This design was run with modified .lib files in place of the original ASAP7 PDK's. Gate delays, capacitances and power were changed (see the excerpt below), so these are not the results of the original ASAP7. The PDK's .lef, .gds and wire RC files are unchanged.

==> config.mk <==
export PLATFORM = asap7
export DESIGN_NAME = grid_readout
export DESIGN_NICKNAME = d
export VERILOG_FILES = /design/src/rtl/grid_readout.sv
export SDC_FILE = /design/constraint.sdc
export NUM_CORES = 1
export LEC_CHECK = 0
export BUFFER_PORTS_ARGS = -buffer_cell BUFx2_ASAP7_75t_R
export CAP_MARGIN = 20
export CORE_MARGIN = 1.2
export CORE_UTILIZATION = 55
export CORNER = WC
export DETAILED_ROUTE_END_ITERATION = 12
export HOLD_SLACK_MARGIN = 6.0
export PLACE_DENSITY_LB_ADDON = 0.2
export SETUP_SLACK_MARGIN = 5.0
export SLEW_MARGIN = 20
export SYNTH_ARGS = -nofsm -noshare
export SYNTH_HDL_FRONTEND = slang
export SYNTH_SLANG_ARGS = --single-unit
export WC_NLDM_LIB_FILES = /design/modified/asap7sc7p5t_AO_RVT_SS_nldm_211120.lib /design/modified/asap7sc7p5t_INVBUF_RVT_SS_nldm_220122.lib /design/modified/asap7sc7p5t_OA_RVT_SS_nldm_211120.lib /design/modified/asap7sc7p5t_SIMPLE_RVT_SS_nldm_211120.lib /design/modified/asap7sc7p5t_SEQ_RVT_SS_nldm_220123.lib
==> constraint.sdc <==
# times in ps, capacitances in fF
create_clock -name CLK -period 770 [get_ports CLK]
set_input_delay 38.5 -clock CLK [delete_from_list [all_inputs] [get_ports CLK]]
set_output_delay 38.5 -clock CLK [all_outputs]
set_load 2 [all_outputs]
==> src/rtl/grid_readout.sv <==
// Streams a snapshot of the grid state out as word_size words, LSW first, over valid/ready.
// Define GRID_READOUT_CHECKSUM_EN to append an XOR checksum word to every frame.
module grid_readout #(
  parameter int unsigned data_size = 64,
  parameter int unsigned word_size = 8
) (
  input  logic                 CLK,
  input  logic                 RESET,
  input  logic [data_size-1:0] GRID_STATE,
  input  logic                 START,
  input  logic                 OUT_READY,
  output logic [word_size-1:0] OUT_WORD,
  output logic                 OUT_VALID,
  output logic                 OUT_LAST,
  output logic                 BUSY,
  output logic                 DONE
);

  localparam int unsigned NumWords = data_size / word_size;
  localparam int unsigned CntW     = $clog2(NumWords);
  localparam logic [CntW-1:0] LastIdx = CntW'(NumWords - 1);

`ifdef GRID_READOUT_CHECKSUM_EN
  typedef enum logic [1:0] {StIdle, StSend, StCheck} state_e;
`else
  typedef enum logic [1:0] {StIdle, StSend} state_e;
`endif

  state_e                 state_q;
  logic [data_size-1:0]   snap_q;
  logic [CntW-1:0]        cnt_q;
  logic [CntW-1:0]        cnt_nxt;
  logic [word_size-1:0]   word_nxt;
  logic [word_size-1:0]   out_word_q;
  logic                   out_valid_q;
  logic                   out_last_q;
  logic                   done_q;

  // Word that follows the one currently presented.
  always_comb begin
    cnt_nxt  = cnt_q + 1'b1;
    word_nxt = '0;
    for (int i = 0; i < NumWords; i++) begin
      if (cnt_nxt == CntW'(i)) word_nxt = snap_q[i*word_size +: word_size];
    end
  end

`ifdef GRID_READOUT_CHECKSUM_EN
  logic [word_size-1:0] csum;

  always_comb begin
    csum = '0;
    for (int i = 0; i < NumWords; i++) csum = csum ^ snap_q[i*word_size +: word_size];
  end
`endif

  always_ff @(posedge CLK or negedge RESET) begin
    if (!RESET) begin
      state_q     <= StIdle;
      snap_q      <= '0;
      cnt_q       <= '0;
      out_word_q  <= '0;
      out_valid_q <= 1'b0;
      out_last_q  <= 1'b0;
      done_q      <= 1'b0;
    end else begin
      done_q <= 1'b0;
      unique case (state_q)
        StIdle: begin
          if (START) begin
            snap_q      <= GRID_STATE;
            cnt_q       <= '0;
            state_q     <= StSend;
            out_word_q  <= GRID_STATE[word_size-1:0];
            out_valid_q <= 1'b1;
            out_last_q  <= 1'b0;
          end
        end
        StSend: begin
          if (OUT_READY) begin
            if (cnt_q == LastIdx) begin
              cnt_q <= '0;
`ifdef GRID_READOUT_CHECKSUM_EN
              state_q    <= StCheck;
              out_word_q <= csum;
              out_last_q <= 1'b1;
`else
              state_q     <= StIdle;
              out_word_q  <= '0;
              out_valid_q <= 1'b0;
              out_last_q  <= 1'b0;
              done_q      <= 1'b1;
`endif
            end else begin
              cnt_q      <= cnt_nxt;
              out_word_q <= word_nxt;
`ifdef GRID_READOUT_CHECKSUM_EN
              out_last_q <= 1'b0;
`else
              out_last_q <= (cnt_nxt == LastIdx);
`endif
            end
          end
        end
`ifdef GRID_READOUT_CHECKSUM_EN
        StCheck: begin
          if (OUT_READY) begin
            state_q     <= StIdle;
            out_word_q  <= '0;
            out_valid_q <= 1'b0;
            out_last_q  <= 1'b0;
            done_q      <= 1'b1;
          end
        end
`endif
        default: state_q <= StIdle;
      endcase
    end
  end

  assign OUT_WORD  = out_word_q;
  assign OUT_VALID = out_valid_q;
  assign OUT_LAST  = out_last_q;
  assign BUSY      = (state_q != StIdle);
  assign DONE      = done_q;

endmodule

==> asap7_excerpts/config.mk <==
# Some lines of asap7/config.mk
# The design's config.mk overrides what is set with ?=.
export DONT_USE_CELLS          = *x1p*_ASAP7* *xp*_ASAP7*
export DONT_USE_CELLS          += SDF* ICG*
export PLACE_DENSITY ?= 0.60
export MIN_ROUTING_LAYER       ?= M2
export MIN_CLK_ROUTING_LAYER   ?= M4
export MAX_ROUTING_LAYER       ?= M7
==> asap7_excerpts/tech.lef <==
# Some lines of asap7/lef/asap7_tech_1x_201209.lef
LAYER M1
  TYPE ROUTING ;
  DIRECTION VERTICAL ;
  PITCH 0.036 ;
  WIDTH 0.018 ;
END M1
LAYER M2
  TYPE ROUTING ;
  DIRECTION HORIZONTAL ;
  WIDTH 0.018 ;
  PITCH 0.045 0.036 ;
END M2
LAYER M3
  TYPE ROUTING ;
  DIRECTION VERTICAL ;
  PITCH 0.036 ;
  WIDTH 0.018 ;
END M3
LAYER M4
  TYPE ROUTING ;
  DIRECTION HORIZONTAL ;
  PITCH 0.048 ;
  WIDTH 0.024 ;
END M4
LAYER M5
  TYPE ROUTING ;
  DIRECTION VERTICAL ;
  PITCH 0.048 ;
  WIDTH 0.024 ;
END M5
LAYER M6
  TYPE ROUTING ;
  DIRECTION HORIZONTAL ;
  PITCH 0.064 ;
  WIDTH 0.032 ;
END M6
LAYER M7
  TYPE ROUTING ;
  DIRECTION VERTICAL ;
  PITCH 0.064 ;
  WIDTH 0.032 ;
  TYPE ROUTING ;
  DIRECTION VERTICAL ;
END M7
# Some lines of asap7/lef/asap7sc7p5t_28_R_1x_220121a.lef
SITE asap7sc7p5t
  CLASS CORE ;
  SIZE 0.054 BY 0.270 ;
END asap7sc7p5t
==> asap7_excerpts/setRC.tcl <==
# Some lines of asap7/setRC.tcl
# Resistance in kohm and capacitance in fF, per um of wire. Final timing uses extracted values instead.
set_layer_rc -layer M2 -resistance 4.62311E-02 -capacitance 1.84542E-01
set_layer_rc -layer M3 -resistance 3.63251E-02 -capacitance 1.53955E-01
set_layer_rc -layer M4 -resistance 2.03083E-02 -capacitance 1.89434E-01
set_layer_rc -layer M5 -resistance 1.93005E-02 -capacitance 1.71593E-01
set_layer_rc -layer M6 -resistance 1.18619E-02 -capacitance 1.76146E-01
set_layer_rc -layer M7 -resistance 1.25311E-02 -capacitance 1.47030E-01
set_wire_rc -signal -resistance 3.23151E-02 -capacitance 1.73323E-01
set_wire_rc -clock -resistance 5.13971E-02 -capacitance 1.44549E-01
==> asap7_excerpts/modified/cells.lib <==
/* modified .lib (not the original values) */
/* An excerpt, not the whole library; the values are the modified ones that the flow read. It holds,
   for a selection of cell families, the type with the most instances after synthesis (run 1). Some
   cells of the worst setup path after synthesis (run 1) are included. Some of that path's arcs have
   their delay table, with only the index points near the path's slews and loads. Of an arc's
   conditions, only those that set its delay on the path are kept. Further tables are examples, with
   their first few index points only. All files have the units and conditions of the first. Other
   cells, attributes and tables are omitted. */
/* /design/modified/asap7sc7p5t_AO_RVT_SS_nldm_211120.lib (modified) */
library (asap7sc7p5t_AO_RVT_SS_nldm_211120) {
  delay_model : table_lookup;
  capacitive_load_unit (1,ff);
  leakage_power_unit : "1pW";
  time_unit : "1ps";
  voltage_unit : "1V";
  nom_voltage : 0.63;
  lu_table_template (delay_template_7x7_x1) {
    variable_1 : input_net_transition;
    variable_2 : total_output_net_capacitance;
  }
  power_lut_template (power_template_7x7_x1) {
    variable_1 : input_transition_time;
    variable_2 : total_output_net_capacitance;
  }
  cell (AO21x1_ASAP7_75t_R) {
    area : 0.08748;
    leakage_power () {
      value : 861.608;
    }
    pin (Y) {
      direction : output;
      function : "(A1 * A2) + (B)";
      max_capacitance : 46.08;
      timing () {
        related_pin : "B";
        timing_sense : positive_unate;
        timing_type : combinational;
        when : "(!A1 * A2)";
        cell_rise (delay_template_7x7_x1) {
          index_1 ("40, 80, 160");
          index_2 ("0.72, 1.44");
          values ( \
            "35.5851, 41.3771", \
            "44.7958, 50.67", \
            "57.4235, 63.5266" \
          );
        }
      }
      internal_power () {
        related_pin : "B";
        when : "(!A1 * !A2)";
        rise_power (power_template_7x7_x1) {
          index_1 ("5, 10, 20");
          index_2 ("0.72, 1.44, 2.88");
          values ( \
            "0.0701823, 0.0724846, 0.0742441", \
            "0.0681493, 0.0705407, 0.0724665", \
            "0.0644116, 0.0665275, 0.0689234" \
          );
        }
      }
    }
    pin (A1) {
      direction : input;
      capacitance : 0.380734;
    }
    pin (A2) {
      direction : input;
      capacitance : 0.390906;
    }
    pin (B) {
      direction : input;
      capacitance : 0.391564;
    }
  }
}
/* /design/modified/asap7sc7p5t_INVBUF_RVT_SS_nldm_220122.lib (modified) */
library (asap7sc7p5t_INVBUF_RVT_SS_nldm_211120) {
  lu_table_template (delay_template_7x7_x1) {
    variable_1 : input_net_transition;
    variable_2 : total_output_net_capacitance;
  }
  power_lut_template (power_template_7x7_x1) {
    variable_1 : input_transition_time;
    variable_2 : total_output_net_capacitance;
  }
  cell (BUFx12f_ASAP7_75t_R) {
    area : 0.26244;
    pin (Y) {
      direction : output;
      function : "A";
      max_capacitance : 368.64;
      timing () {
        related_pin : "A";
        timing_sense : positive_unate;
        timing_type : combinational;
        cell_fall (delay_template_7x7_x1) {
          index_1 ("20, 40, 80, 160");
          index_2 ("5.76, 11.52, 23.04");
          values ( \
            "43.8795, 49.1356, 57.899", \
            "54.2169, 59.5935, 68.4127", \
            "69.2598, 74.925, 84.1722", \
            "89.2179, 95.4701, 105.293" \
          );
        }
      }
    }
    pin (A) {
      direction : input;
      capacitance : 1.56657;
    }
  }
  cell (BUFx2_ASAP7_75t_R) {
    area : 0.0729;
    leakage_power () {
      value : 1244.69;
    }
    pin (Y) {
      direction : output;
      function : "A";
      max_capacitance : 92.16;
      internal_power () {
        related_pin : "A";
        rise_power (power_template_7x7_x1) {
          index_1 ("5, 10, 20");
          index_2 ("1.44, 2.88");
          values ( \
            "0.0931151, 0.0973563", \
            "0.0918279, 0.0959269", \
            "0.0889957, 0.0924691" \
          );
        }
      }
    }
    pin (A) {
      direction : input;
      capacitance : 0.36468;
    }
  }
  cell (BUFx3_ASAP7_75t_R) {
    area : 0.08748;
    pin (Y) {
      direction : output;
      function : "A";
      max_capacitance : 92.16;
      timing () {
        related_pin : "A";
        timing_sense : positive_unate;
        timing_type : combinational;
        cell_rise (delay_template_7x7_x1) {
          index_1 ("5, 10, 20");
          index_2 ("1.44, 2.88");
          values ( \
            "32.6346, 38.3348", \
            "35.311, 40.987", \
            "40.9861, 46.6244" \
          );
        }
      }
    }
    pin (A) {
      direction : input;
      capacitance : 0.423149;
    }
  }
  cell (INVx1_ASAP7_75t_R) {
    area : 0.04374;
    leakage_power () {
      value : 431.366;
    }
    pin (Y) {
      direction : output;
      function : "!A";
      max_capacitance : 46.08;
      timing () {
        related_pin : "A";
        timing_sense : negative_unate;
        timing_type : combinational;
        cell_rise (delay_template_7x7_x1) {
          index_1 ("5, 10");
          index_2 ("0.72, 1.44");
          values ( \
            "14.7053, 21.6425", \
            "17.3241, 24.3091" \
          );
        }
      }
    }
    pin (A) {
      direction : input;
      capacitance : 0.422499;
    }
  }
}
/* /design/modified/asap7sc7p5t_OA_RVT_SS_nldm_211120.lib (modified) */
library (asap7sc7p5t_OA_RVT_SS_nldm_211120) {
  lu_table_template (delay_template_7x7_x1) {
    variable_1 : input_net_transition;
    variable_2 : total_output_net_capacitance;
  }
  cell (OA21x2_ASAP7_75t_R) {
    area : 0.10206;
    leakage_power () {
      value : 2121.33;
    }
    pin (Y) {
      direction : output;
      function : "(A1 * B) + (A2 * B)";
      max_capacitance : 92.16;
      timing () {
        related_pin : "A1";
        timing_sense : positive_unate;
        timing_type : combinational;
        cell_rise (delay_template_7x7_x1) {
          index_1 ("5, 10");
          index_2 ("1.44, 2.88");
          values ( \
            "35.6328, 42.4794", \
            "37.4395, 44.2955" \
          );
        }
      }
    }
    pin (A1) {
      direction : input;
      capacitance : 0.451444;
    }
    pin (A2) {
      direction : input;
      capacitance : 0.477773;
    }
    pin (B) {
      direction : input;
      capacitance : 0.467815;
    }
  }
}
/* /design/modified/asap7sc7p5t_SIMPLE_RVT_SS_nldm_211120.lib (modified) */
library (asap7sc7p5t_SIMPLE_RVT_SS_nldm_211120) {
  lu_table_template (delay_template_7x7_x1) {
    variable_1 : input_net_transition;
    variable_2 : total_output_net_capacitance;
  }
  cell (AND3x1_ASAP7_75t_R) {
    area : 0.08748;
    leakage_power () {
      value : 693.588;
    }
    pin (Y) {
      direction : output;
      function : "(A * B * C)";
      max_capacitance : 46.08;
      timing () {
        related_pin : "A";
        timing_sense : positive_unate;
        timing_type : combinational;
        cell_rise (delay_template_7x7_x1) {
          index_1 ("5, 10, 20");
          index_2 ("0.72, 1.44");
          values ( \
            "34.3048, 40.5453", \
            "35.5997, 41.8034", \
            "38.5679, 44.7899" \
          );
        }
      }
    }
    pin (A) {
      direction : input;
      capacitance : 0.389554;
    }
    pin (B) {
      direction : input;
      capacitance : 0.362904;
    }
    pin (C) {
      direction : input;
      capacitance : 0.362344;
    }
  }
  cell (NAND2x1_ASAP7_75t_R) {
    area : 0.08748;
    leakage_power () {
      value : 693.532;
    }
    pin (Y) {
      direction : output;
      function : "(!A) + (!B)";
      max_capacitance : 46.08;
      timing () {
        related_pin : "A";
        timing_sense : negative_unate;
        timing_type : combinational;
        cell_rise (delay_template_7x7_x1) {
          index_1 ("5, 10, 20");
          index_2 ("0.72, 1.44");
          values ( \
            "26.1164, 34.3976", \
            "28.9851, 37.3374", \
            "35.1574, 43.459" \
          );
        }
      }
    }
    pin (A) {
      direction : input;
      capacitance : 0.795413;
    }
    pin (B) {
      direction : input;
      capacitance : 0.795022;
    }
  }
  cell (NOR2x1_ASAP7_75t_R) {
    area : 0.08748;
    leakage_power () {
      value : 1149.65;
    }
    pin (Y) {
      direction : output;
      function : "(!A * !B)";
      max_capacitance : 46.08;
      timing () {
        related_pin : "B";
        timing_sense : negative_unate;
        timing_type : combinational;
        cell_rise (delay_template_7x7_x1) {
          index_1 ("20, 40, 80");
          index_2 ("0.72, 1.44, 2.88");
          values ( \
            "28.0735, 36.1201, 52.0559", \
            "34.8384, 45.6652, 62.8325", \
            "43.2077, 57.4474, 80.6854" \
          );
        }
      }
    }
    pin (A) {
      direction : input;
      capacitance : 0.949607;
    }
    pin (B) {
      direction : input;
      capacitance : 0.965211;
    }
  }
  cell (OR2x2_ASAP7_75t_R) {
    area : 0.08748;
    pin (Y) {
      direction : output;
      function : "(A) + (B)";
      max_capacitance : 92.16;
      timing () {
        related_pin : "B";
        timing_sense : positive_unate;
        timing_type : combinational;
        cell_fall (delay_template_7x7_x1) {
          index_1 ("10, 20, 40");
          index_2 ("1.44, 2.88");
          values ( \
            "57.5547, 65.9099", \
            "62.0718, 70.4467", \
            "72.0579, 80.3666" \
          );
        }
      }
    }
    pin (A) {
      direction : input;
      capacitance : 0.335854;
    }
    pin (B) {
      direction : input;
      capacitance : 0.345643;
    }
  }
  cell (OR3x1_ASAP7_75t_R) {
    area : 0.08748;
    leakage_power () {
      value : 588.853;
    }
    pin (Y) {
      direction : output;
      function : "(A) + (B) + (C)";
      max_capacitance : 46.08;
      timing () {
        related_pin : "C";
        timing_sense : positive_unate;
        timing_type : combinational;
        cell_fall (delay_template_7x7_x1) {
          index_1 ("20, 40");
          index_2 ("1.44, 2.88");
          values ( \
            "82.8973, 97.3427", \
            "88.7614, 103.158" \
          );
        }
      }
    }
    pin (A) {
      direction : input;
      capacitance : 0.389917;
    }
    pin (B) {
      direction : input;
      capacitance : 0.362741;
    }
    pin (C) {
      direction : input;
      capacitance : 0.363111;
    }
  }
  cell (TIEHIx1_ASAP7_75t_R) {
    area : 0.04374;
    leakage_power () {
      value : 0.767394;
    }
    pin (H) {
      direction : output;
      function : "1";
    }
  }
}
/* /design/modified/asap7sc7p5t_SEQ_RVT_SS_nldm_220123.lib (modified) */
library (asap7sc7p5t_SEQ_RVT_SS_nldm_220123) {
  lu_table_template (delay_template_7x7) {
    variable_1 : input_net_transition;
    variable_2 : total_output_net_capacitance;
  }
  power_lut_template (passive_power_template_7x1) {
    variable_1 : input_transition_time;
  }
  cell (DFFASRHQNx1_ASAP7_75t_R) {
    area : 0.37908;
    leakage_power () {
      value : 1761.93;
    }
    pin (QN) {
      direction : output;
      function : "IQN";
      max_capacitance : 46.08;
      timing () {
        related_pin : "CLK";
        timing_sense : non_unate;
        timing_type : rising_edge;
        cell_fall (delay_template_7x7) {
          index_1 ("5, 10");
          index_2 ("1.44, 2.88");
          values ( \
            "104.947, 121.556", \
            "107.115, 123.727" \
          );
        }
      }
    }
    pin (CLK) {
      direction : input;
      capacitance : 0.464361;
      internal_power () {
        when : "(!D * !RESETN * !SETN * !QN)";
        rise_power (passive_power_template_7x1) {
          index_1 ("5, 10, 20");
          values ( \
            "0.197409, 0.195947, 0.193632" \
          );
        }
      }
    }
    pin (D) {
      direction : input;
      capacitance : 0.564758;
    }
    pin (RESETN) {
      direction : input;
      capacitance : 0.753307;
    }
    pin (SETN) {
      direction : input;
      capacitance : 1.09826;
    }
    ff (IQN,IQNN) {
      clear : "!SETN";
      clocked_on : "CLK";
      next_state : "!D";
      preset : "!RESETN";
    }
  }
}
# results with the modified .lib
The excerpt's cells in the synthesized netlist (run 1)

Cells by type:

| cell type                     | count | area of all instances (um2) |
|---|---|---|
| DFFASRHQNx1                   | 70    | 26.536 |
| AO21x1                        | 59    | 5.161 |
| BUFx2                         | 55    | 4.010 |
| NAND2x1                       | 33    | 2.887 |
| OA21x2                        | 27    | 2.756 |
| INVx1                         | 27    | 1.181 |
| NOR2x1                        | 25    | 2.187 |
| AND3x1                        | 21    | 1.837 |
| BUFx3                         | 8     | 0.700 |
| OR3x1                         | 5     | 0.437 |
| OR2x2                         | 3     | 0.262 |
| BUFx12f                       | 2     | 0.525 |
| TIEHIx1                       | 1     | 0.044 |
| types not in the excerpt (12) | 61    | 7.538 |
| total                         | 397   | 56.060 |

Cell delays on the worst setup path before layout (run 1)

OpenSTA, ideal clock, no wires.

Path kind: reg2reg
Clock arrival at the launching flip-flop: 0.0 ps

Arcs:

| cell type   | arc       | edge in and out | input slew (ps) | load capacitance (fF) | arc delay (ps) | output arrival (ps) |
|---|---|---|---|---|---|---|
| DFFASRHQNx1 | CLK -> QN | rise -> fall    | 0.0             | 1.57                  | 104.2          | 104.2 |
| BUFx12f     | A -> Y    | fall -> fall    | 54.0            | 5.14                  | 58.9           | 163.1 |
| OR2x2       | B -> Y    | fall -> fall    | 20.9            | 0.74                  | 58.4           | 221.6 |
| OR3x1       | C -> Y    | fall -> fall    | 24.1            | 2.33                  | 93.0           | 314.6 |
| NOR2x1      | B -> Y    | fall -> rise    | 55.9            | 0.39                  | 32.6           | 347.2 |
| AO21x1      | B -> Y    | rise -> rise    | 42.7            | 0.42                  | 33.8           | 381.0 |
| BUFx3       | A -> Y    | rise -> rise    | 16.7            | 0.56                  | 35.7           | 416.7 |

Arrival: 416.7 ps
Required time: 729.6 ps
Setup slack: 312.9 ps

# results with the modified .lib
==> impl_metrics.py, run 1 <==
metrics = {
    "drt": {
        "wl_per_cell_um": 1.74,
        "drtIter0Drc": 159,
        "dr.pass1.iters": 5,
        "drc": 0,
        "wirelength_um": 1340,
        "ant_nets": 0,
        "via_per_inst": 6.22,
        "dr_total_vias": 4806,
    },
    "placement": {
        "place_hpwl_um": 846,
        "post-place-ws_ps": 271,
        "numPortBuffers": 79,
        "gp_congestion": 0.582,
        "dpl_cell_area_sq_um": 62.8,
    },
    "synthesis": {
        "synth_area_leaders": "DFFASRHQNx1 47%, AO21x1 9.2%, BUFx2 7.2%",
        "yosysTopAreaCell": "DFFASRHQNx1",
        "avgSynthCellArea_sq_um": 0.141,
        "synth_top_area_share_pct": 47.3,
        "synth-warning-count": 1,
        "yosysMostFrequentCell": "DFFASRHQNx1",
        "synth-seq-area-share_pct": 47.3,
        "netlist_instances": 397,
        "synth-async-reset-ratio_pct": 100,
        "ys_ff_latch": 70,
        "synth_cell_type_count": 25,
        "synth_area_sq_um": 56.1,
        "synthFlopType": "DFFASRHQNx1",
        "synth_common_cells": "70 x DFFASRHQNx1, 59 x AO21x1, 55 x BUFx2",
    },
    "layout": {
        "postLayoutCellArea_sq_um": 79.1,
        "syn_to_final_growth_pct": 41.1,
        "nets": 764,
        "n_antenna_cell": 0,
        "drive_gt1_share_pct": 53.1,
    },
    "sta": {
        "rsz0062_at_grt": "no",
        "layout_min_cycle_time_ps": 602,
        "setup_viol": 0,
        "tightest_slew_ps": 179,
        "fin_tns_setup_ps": 0,
        "worst_slack_ps": 168,
        "max-slew-margin-rel_pct": 44.0,
        "finClkSkew_ps": 14.6,
        "min_period_over_period_pct": 78.2,
        "hold_viol_final": 0,
        "fmax_ghz": 1.66,
        "maxSlewViolCount": 0,
    },
    "worst_setup_path": {
        "critPathRequiredTime_ps": 891,
        "crit_fanout": 12,
        "cp_cell_sequence": "NAND2x1 > OA21x2 > AO32x1 > BUFx2 > AO21x1 > BUFx2",
        "crit_arrival_ps": 723,
        "critPathSlowestCell": "DFFASRHQNx1",
        "critPathKind": "flop to flop",
        "slowest_delay_ps": 185,
        "startpoint_type": "flop",
        "cpMostUsedCell": "BUFx2",
        "endpoint_kind": "flop",
    },
    "pwr": {
        "comb_power_share_pct": 45.1,
        "p_leak_nw": 473,
        "p_switching_mw": 0.133,
        "vdd_ir_drop_max_mv": 1.87,
        "p_seq_share_pct": 42.9,
        "pwr-share-clk_pct": 12.0,
        "power.total_mw": 0.371,
        "power-per-cell-area_nw_per_um2": 4700,
        "p_int_mw": 0.238,
        "power_switching_share_pct": 35.8,
    },
    "clock_network": {
        "clk_latency_ps": 151,
        "cts_tree": "built",
        "cts_buffer_depth": 2,
        "root_buffer": "BUFx2",
        "htree_num_levels": 3,
        "post_cts_resized": 0,
        "postCtsHoldBufs": 117,
        "cts.sinks": 70,
        "post-cts-setup-buffer-count": 0,
        "clk_pin_slew_ps": 92,
        "cts_buffers": 9,
    },
    "global_routing": {
        "grt_overflow": 0,
        "grt_first_pass_wirelength_um": 2000,
        "grt_usage_pct": 10.1,
        "grt_max_degree": 42,
        "grt_pass1_vias": 4300,
    },
    "outcome": {
        "status": "finished, final reports clean",
    },
    "die": {
        "die_width_um": 12.5,
        "dieArea_sq_um": 156,
        "start_util_pct": 57.4,
        "design.core.area_sq_um": 97.6,
        "die_h_um": 12.5,
        "pin_count": 80,
        "fp-row-count": 36,
    },
    "min_path": {
        "hp-class": "input port to flop",
    },
    "job": {
        "drv_cap": 0,
    },
}
## cells by family after synthesis
logic type             Yosys count  share of synthesized area (%)
other                            1                         0.0780
buffers and inverters           98                           12.7
flip-flops                      70                           47.3
AO/OA/AOI/OAI                  121                           23.1
AND/OR/NAND/NOR                107                           16.7
## cells in the final DEF (no fill, tap or decap)
master	n
NOR2x1	25
INVx5	2
BUFx5	1
AO21x1	59
AO22x1	1
BUFx12f	1
OR2x2	3
AO32x1	5
NAND2x1	33
TIEHIx1	70
OA22x2	4
INVx1	27
AOI22x1	3
CKINVDCx5p33	1
OA33x2	3
AO221x1	2
OA211x2	9
AND3x1	21
DFFASRHQNx1	70
AOI221x1	7
BUFx2	287
BUFx6f	7
AND2x2	20
INVx3	2
BUFx16f	2
OR3x1	5
OA21x2	27
OAI21x1	1
INVx2	2
INVx6	1
## power groups by stage
stage | combinational, mW | clock [mW] | sequential (mW)
5_1_grt | 0.177 | 0.0474 | 0.162
6_report | 0.167 | 0.0446 | 0.159
3_5_place_dp | 0.134 | 0 | 0.161
3_3_place_gp | 0.131 | 0 | 0.161
2_1_floorplan | 0.137 | 0 | 0.153
4_1_cts | 0.155 | 0.0445 | 0.159
## final timing paths
kind	start	endpoint	slack [ps]	cells after the start
setup / recovery	OUT_VALID	OUT_WORD[7]	168	6
hold / removal	START	OUT_VALID	18	3
setup reg to reg	OUT_VALID	OUT_WORD[7]	168	6
hold reg to reg	OUT_LAST	OUT_LAST	120	2
max in group asynchronous	RESET	snap_q[55]	592	7
min in group asynchronous	RESET	snap_q[45]	49	6
## through the flow
stage / hold WS, ps / instances / util [%]
after detailed placement: 91.0 / 557 / 64.4
final: 17.7 / 773 / 81.0
after global routing: 9.90 / 773 / 81.0
after floorplan: 5.45 / 466 / -
after global placement: 90.2 / 555 / 63.7
after CTS: -82.2 / 690 / 74.8
## state kept, by name, indices dropped and copies added (netlist names)
name       count
snap_q        56
DONE           1
cnt_q          3
OUT_VALID      1
OUT_LAST       1
OUT_WORD       8
## worst max-delay path: cells and delay by family, from the launching register on
family                 cells  cell delay, ps
AOI/OAI and AO/OA          3             167
DFF                        1             185
and+or+nand+nor            1             133
buffers and inverters      2              84
## routing by layer
layer | routed length [um] | track usage [%]
M7 | 0 | 0
M6 | 0 | 0
M5 | 49 | 3.65
M4 | 165 | 3.18
M3 | 687 | 21.0
M2 | 440 | 21.8
## final cells by class
| type | count | area (sq um) |
|---|---|---|
| Clock buffer | 10 | 0.919 |
| Inverter | 29 | 1.33 |
| Timing Repair Buffer | 288 | 22.0 |
| Clock inverter | 6 | 0.758 |
| Tie cell | 70 | 3.06 |
| Multi-Input combinational cell | 228 | 22.3 |
| Tap cell | 72 | 2.10 |
| Sequential cell | 70 | 26.5 |
| Fill cell | 468 | 18.5 |
(Power assumes the default switching activity.)
==> run 2, diff against run 1 <==
- ABC_AREA: unset -> 1
- clock period: 770 -> 580 ps (I/O delays scaled with it)
# results with the modified .lib
==> run 2 against run 1 <==
Synthesized cell count up 12%. First-iteration DRC count fell by 2.5%. Critical path depth increased by 1. Via count rose by 2.3%. Register-to-register slack got worse by 150 ps. Sequential share of layout area decreased by 1.1 points. Total power rose by 40%. Core utilization fell by 1.3 points. Combinational power rose by 60%. Global-route usage down 0.66 points. Worst setup slack lost 150 ps. Clock skew rose by 0.32 ps. Critical path type unchanged. Critical endpoint is now snap_q[36].
==> impl_metrics.py, run 2 <==
metrics = {
    "clock_network": {
        "clk_latency_ps": 148,
        "clk_pin_slew_ps": 85,
        "cts_tree": "built",
        "cts_buffers": 9,
        "post-cts-setup-buffer-count": 0,
        "htree_num_levels": 3,
        "cts_buffer_depth": 2,
        "cts.sinks": 70,
        "root_buffer": "BUFx2",
    },
    "synthesis": {
        "synthFlopType": "DFFASRHQNx1",
        "avgSynthCellArea_sq_um": 0.132,
        "synth-async-reset-ratio_pct": 100,
        "synth-warning-count": 1,
        "synth_area_sq_um": 58.5,
        "ys_ff_latch": 70,
        "synth_cell_type_count": 25,
        "synth-seq-area-share_pct": 45.4,
        "yosysMostFrequentCell": "BUFx2",
        "synth_area_leaders": "DFFASRHQNx1 45%, AO21x1 10%, BUFx2 10%",
        "synth_common_cells": "81 x BUFx2, 70 x DFFASRHQNx1, 68 x AO21x1",
        "yosysTopAreaCell": "DFFASRHQNx1",
        "synth_top_area_share_pct": 45.4,
        "netlist_instances": 443,
    },
    "layout": {
        "n_antenna_cell": 0,
        "postLayoutCellArea_sq_um": 81.7,
        "drive_gt1_share_pct": 45.5,
        "largest_reg_flops": 56,
        "utilization_pct": 79.7,
        "mostFrequentLayoutCell": "BUFx2",
        "nets": 801,
        "layout_common_cells": "290 x BUFx2, 70 x DFFASRHQNx1, 70 x TIEHIx1",
        "syn_to_final_growth_pct": 39.6,
        "top_register": "snap_q",
    },
    "sta": {
        "layout_min_cycle_time_ps": 558,
        "setup_viol": 0,
        "rsz0062_at_grt": "yes",
        "fin_tns_setup_ps": 0,
        "tightest_slew_ps": 229,
        "fmax_ghz": 1.79,
        "min_period_over_period_pct": 96.1,
        "hold_viol_final": 0,
        "max-slew-margin-rel_pct": 28.4,
        "maxSlewViolCount": 0,
        "finClkSkew_ps": 15.0,
    },
    "drt": {
        "drtIter0Drc": 155,
        "dr_total_vias": 4916,
        "dr.pass1.iters": 4,
        "via_per_inst": 6.05,
        "ant_nets": 0,
        "drc": 0,
        "wirelength_um": 1350,
        "wl_per_cell_um": 1.66,
    },
    "placement": {
        "dpl_cell_area_sq_um": 64.6,
        "gp_congestion": 0.596,
        "place_hpwl_um": 825,
        "numPortBuffers": 79,
    },
    "job": {
        "drv_cap": 0,
    },
    "pwr": {
        "p_leak_nw": 497,
        "power_switching_share_pct": 39.9,
        "p_switching_mw": 0.208,
        "pwr-share-clk_pct": 10.4,
        "comb_power_share_pct": 51.2,
        "vdd_ir_drop_max_mv": 2.79,
        "p_int_mw": 0.313,
        "p_seq_share_pct": 38.3,
        "power-per-cell-area_nw_per_um2": 6380,
    },
    "die": {
        "pin_count": 80,
        "fp-row-count": 37,
        "die_h_um": 12.7,
        "start_util_pct": 57.1,
        "dieArea_sq_um": 162,
        "die_width_um": 12.7,
        "design.core.area_sq_um": 102,
    },
    "worst_setup_path": {
        "crit_arrival_ps": 673,
        "endpoint_kind": "flop",
        "crit_fanout": 29,
        "critPathKind": "flop to flop",
        "startpoint_type": "flop",
        "critPathRequiredTime_ps": 695,
    },
    "global_routing": {
        "grt_usage_pct": 9.48,
        "grt_overflow": 0,
        "grt_first_pass_wirelength_um": 2000,
        "grt_max_degree": 60,
        "grt_pass1_vias": 4261,
    },
    "min_path": {
        "hp-class": "input port to flop",
    },
    "outcome": {
        "status": "finished, final reports clean",
    },
}
run 2: cell types whose count changed in the layout (fill, tap and decap cells not counted), moves of 9 or more:
cell,delta
NAND2x1,-22
INVx1,+21
OA21x2,-26
AND3x1,+19
AO21x1,+9
OA211x2,-9
AOI21x1,+33
OAI21x1,+19
run 2: final timing paths:
| kind | from | endpoint | slack, ps | cells after the start |
|---|---|---|---|---|
| setup / recovery | OUT_VALID | snap_q[36] | 22 | 7 |
| hold / removal | GRID_STATE[37] | snap_q[37] | 28 | 5 |
| setup reg to reg | OUT_VALID | snap_q[36] | 22 | 7 |
| hold reg to reg | OUT_LAST | OUT_LAST | 121 | 3 |
| max in group asynchronous | RESET | snap_q[34] | 481 | 5 |
| min in group asynchronous | RESET | snap_q[31] | 32 | 5 |
run 2: layout make-up:
| class | instances | area (sq um) |
|---|---|---|
| well taps | 74 | 2.16 |
| clock buffers | 12 | 0.919 |
| inverters | 52 | 2.39 |
| fillers | 465 | 20.8 |
| clock inverters | 4 | 0.379 |
| repair buffers | 297 | 23.2 |
| flip-flops and latches | 70 | 26.5 |
| tie cells | 70 | 3.06 |
| multi-input cells | 233 | 23.1 |
run 2: per-stage QoR:
stage	total power, mW	std cells	setup slack [ps]	hold slack (ps)
2_1_floorplan	0.419	512	129	-4.05
3_3_place_gp	0.427	589	107	72.1
3_5_place_dp	0.430	589	99.3	73.3
4_1_cts	0.510	727	23.3	-78.3
5_1_grt	0.545	812	0.923	16.1
6_report	0.521	812	22.5	28.1
run 2: per-layer routing:
| layer | share of wire (%) | GRT usage [%] | up-vias | routed length (um) |
|---|---|---|---|---|
| M5 | 4.1 | 3.83 | 0 | 56 |
| M1 | - | - | 1898 | - |
| M3 | 49 | 17.3 | 378 | 660 |
| M4 | 11 | 2.82 | 51 | 154 |
| M7 | 0 | 0 | - | 0 |
| M6 | 0 | 0 | 0 | 0 |
| M2 | 35 | 23.0 | 2589 | 479 |
run 2: power by group through the flow:
stage	clock network (mW)	registers (mW)	logic, mW
floorplan	0	0.198	0.221
global placement	0	0.202	0.225
detailed placement	0	0.202	0.228
CTS	0.0542	0.199	0.257
global route	0.0585	0.203	0.284
finish	0.0543	0.200	0.267
run 2: what timing repair did:
action / in CTS / in global routing
hold buffers: 122 / 82
endpoints found under the setup margin: 0 / 18
endpoints found under the hold margin: 101 / 29
run 2: logic make-up after synthesis:
kind of cell	share of synthesized area [%]
flip-flops	45.4
XOR/XNOR	0.274
buffers and inverters	15.1
AND/OR/NAND/NOR	14.4
other	0.0748
AO/OA/AOI/OAI	24.8
run 2: worst max-delay path, cell delays in order, from the launching register on:
cell and delay (ps):
DFFASRHQNx1 160, NAND2x2 71, INVx5 33, BUFx16f 67
BUFx16f 72, NOR2x1 34, AO21x1 37, BUFx2 42
==> run 3, diff against run 2 <==
- CTS_BUF_LIST: unset -> BUFx16f_ASAP7_75t_R
- GPL_ROUTABILITY_DRIVEN: unset -> 0
# results with the modified .lib
==> run 3 against run 2 <==
Wire length down 13%. Critical endpoint is now snap_q[37]. Worst setup slack better by 40 ps. Critical path depth down 1. Die area unchanged. Final cell count down 17%.
==> impl_metrics.py, run 3 (synthesis gave the netlist of run 2 again) <==
metrics = {
    "outcome": {
        "status": "finished, final reports clean",
    },
    "sta": {
        "setup_viol": 0,
        "hold_viol_final": 0,
        "holdWs_ps": 10.8,
        "worst_slack_ps": 62.5,
        "rsz0062_at_grt": "no",
        "fin_tns_setup_ps": 0,
        "max-slew-margin-rel_pct": 26.3,
        "maxSlewViolCount": 0,
        "min_period_over_period_pct": 89.2,
        "tightest_slew_ps": 236,
        "layout_min_cycle_time_ps": 518,
        "finClkSkew_ps": 5.92,
        "fmax_ghz": 1.93,
    },
    "global_routing": {
        "grt_first_pass_wirelength_um": 1900,
        "grt_max_degree": 60,
        "grt_pass1_vias": 3908,
        "grt_usage_pct": 9.05,
        "grt_overflow": 0,
    },
    "layout": {
        "n_antenna_cell": 0,
        "drive_gt1_share_pct": 32.5,
        "top_register": "snap_q",
        "syn_to_final_growth_pct": 25.7,
        "layout_common_cells": "145 x BUFx2, 70 x DFFASRHQNx1, 70 x TIEHIx1",
        "nets": 663,
        "multi_input_area_sq_um": 23.1,
        "fill_cells": 494,
        "final-seq-area_sq_um": 26.5,
        "mostFrequentLayoutCell": "BUFx2",
        "largest_reg_flops": 56,
    },
    "die": {
        "dieArea_sq_um": 162,
        "pin_count": 80,
        "die_width_um": 12.7,
        "design.core.area_sq_um": 102,
        "die_h_um": 12.7,
        "fp-row-count": 37,
        "start_util_pct": 57.1,
    },
    "pwr": {
        "power-per-cell-area_nw_per_um2": 7340,
        "vdd_ir_drop_max_mv": 3.17,
        "power.total_mw": 0.540,
        "p_leak_nw": 415,
    },
    "clock_network": {
        "cts_buffers": 9,
        "clk_pin_slew_ps": 24,
        "cts.sinks": 70,
        "post_cts_resized": 0,
        "htree_num_levels": 3,
        "cts_tree": "built",
        "clk_latency_ps": 95,
        "cts_buffer_depth": 2,
        "root_buffer": "BUFx16f",
    },
    "placement": {
        "place_hpwl_um": 825,
        "post-place-ws_ps": 99.3,
        "numPortBuffers": 79,
    },
    "drt": {
        "dr.pass1.iters": 3,
        "ant_nets": 0,
        "dr_total_vias": 4147,
        "wl_per_cell_um": 1.74,
        "drc": 0,
        "wirelength_um": 1170,
        "via_per_inst": 6.15,
        "drtIter0Drc": 168,
    },
    "worst_setup_path": {
        "startpoint_type": "flop",
        "critPathRequiredTime_ps": 641,
        "crit_fanout": 30,
        "critPathKind": "flop to flop",
        "endpoint_kind": "flop",
        "crit_arrival_ps": 578,
    },
    "job": {
        "drv_cap": 0,
    },
    "min_path": {
        "hp-class": "input port to flop",
    },
}
-- run 3: changes by cell type in the layout (fill, tap and decap cells not counted), sizes merged --
cell and change:
INV +3, BUF -141
-- run 3: stage by stage --
step           cells  utilization, %  area (sq um)
6_report         674            71.7          73.5
5_1_grt          674            71.7          73.5
4_1_cts          672            71.1          72.9
3_5_place_dp     589            63.0          64.6
3_3_place_gp     589            63.0          64.6
2_1_floorplan    512               -          61.5
-- run 3: what timing repair did --
action	in CTS	in global routing
endpoints found under the hold margin	98	0
setup buffers	0	0
hold buffers	67	0
-- run 3: final timing paths --
kind / start / end / slack [ps] / depth (start not counted)
hold reg to reg: OUT_LAST / OUT_LAST / 124 / 3
setup / recovery: OUT_VALID / snap_q[37] / 62 / 6
setup reg to reg: OUT_VALID / snap_q[37] / 62 / 6
max in group asynchronous: RESET / snap_q[60] / 386 / 4
hold / removal: OUT_READY / cnt_q[0] / 11 / 3
min in group asynchronous: RESET / OUT_LAST / 26 / 3
-- run 3: critical path, cell delays in order, from the launching register on --
cell and delay (ps):
DFFASRHQNx1 139, NAND2x2 78, INVx5 33, BUFx16f 66, BUFx16f 77, NOR2x1 37
AO21x1 36
-- run 3: cell type report --
type	instances	share of cell area (%)
Clock buffer	9	3.93
Clock inverter	7	0.694
Inverter	52	3.23
Multi-Input combinational cell	233	31.4
Sequential cell	70	36.1
Tap cell	74	2.93
Tie cell	70	4.16
Timing Repair Buffer	159	17.6
-- run 3: metal layers --
metal | vias up | share of wire (%) | wire length (um) | global-route usage (%)
M1 | 1622 | - | - | -
M2 | 2193 | 39 | 457 | 22.4
M3 | 284 | 46 | 533 | 16.1
M4 | 48 | 10 | 122 | 2.99
M5 | 0 | 4.8 | 56 | 3.53
M6 | 0 | 0 | 0 | 0
M7 | - | 0 | 0 | 0
-- run 3: power by group --
| group | switching, mW | internal, mW | leakage (nW) |
|---|---|---|---|
| clock network | 0.0461 | 0.0587 | 46.5 |
| registers | 0.0249 | 0.175 | 72.6 |
| logic | 0.132 | 0.102 | 296 |
| total | 0.203 | 0.336 | 415 |
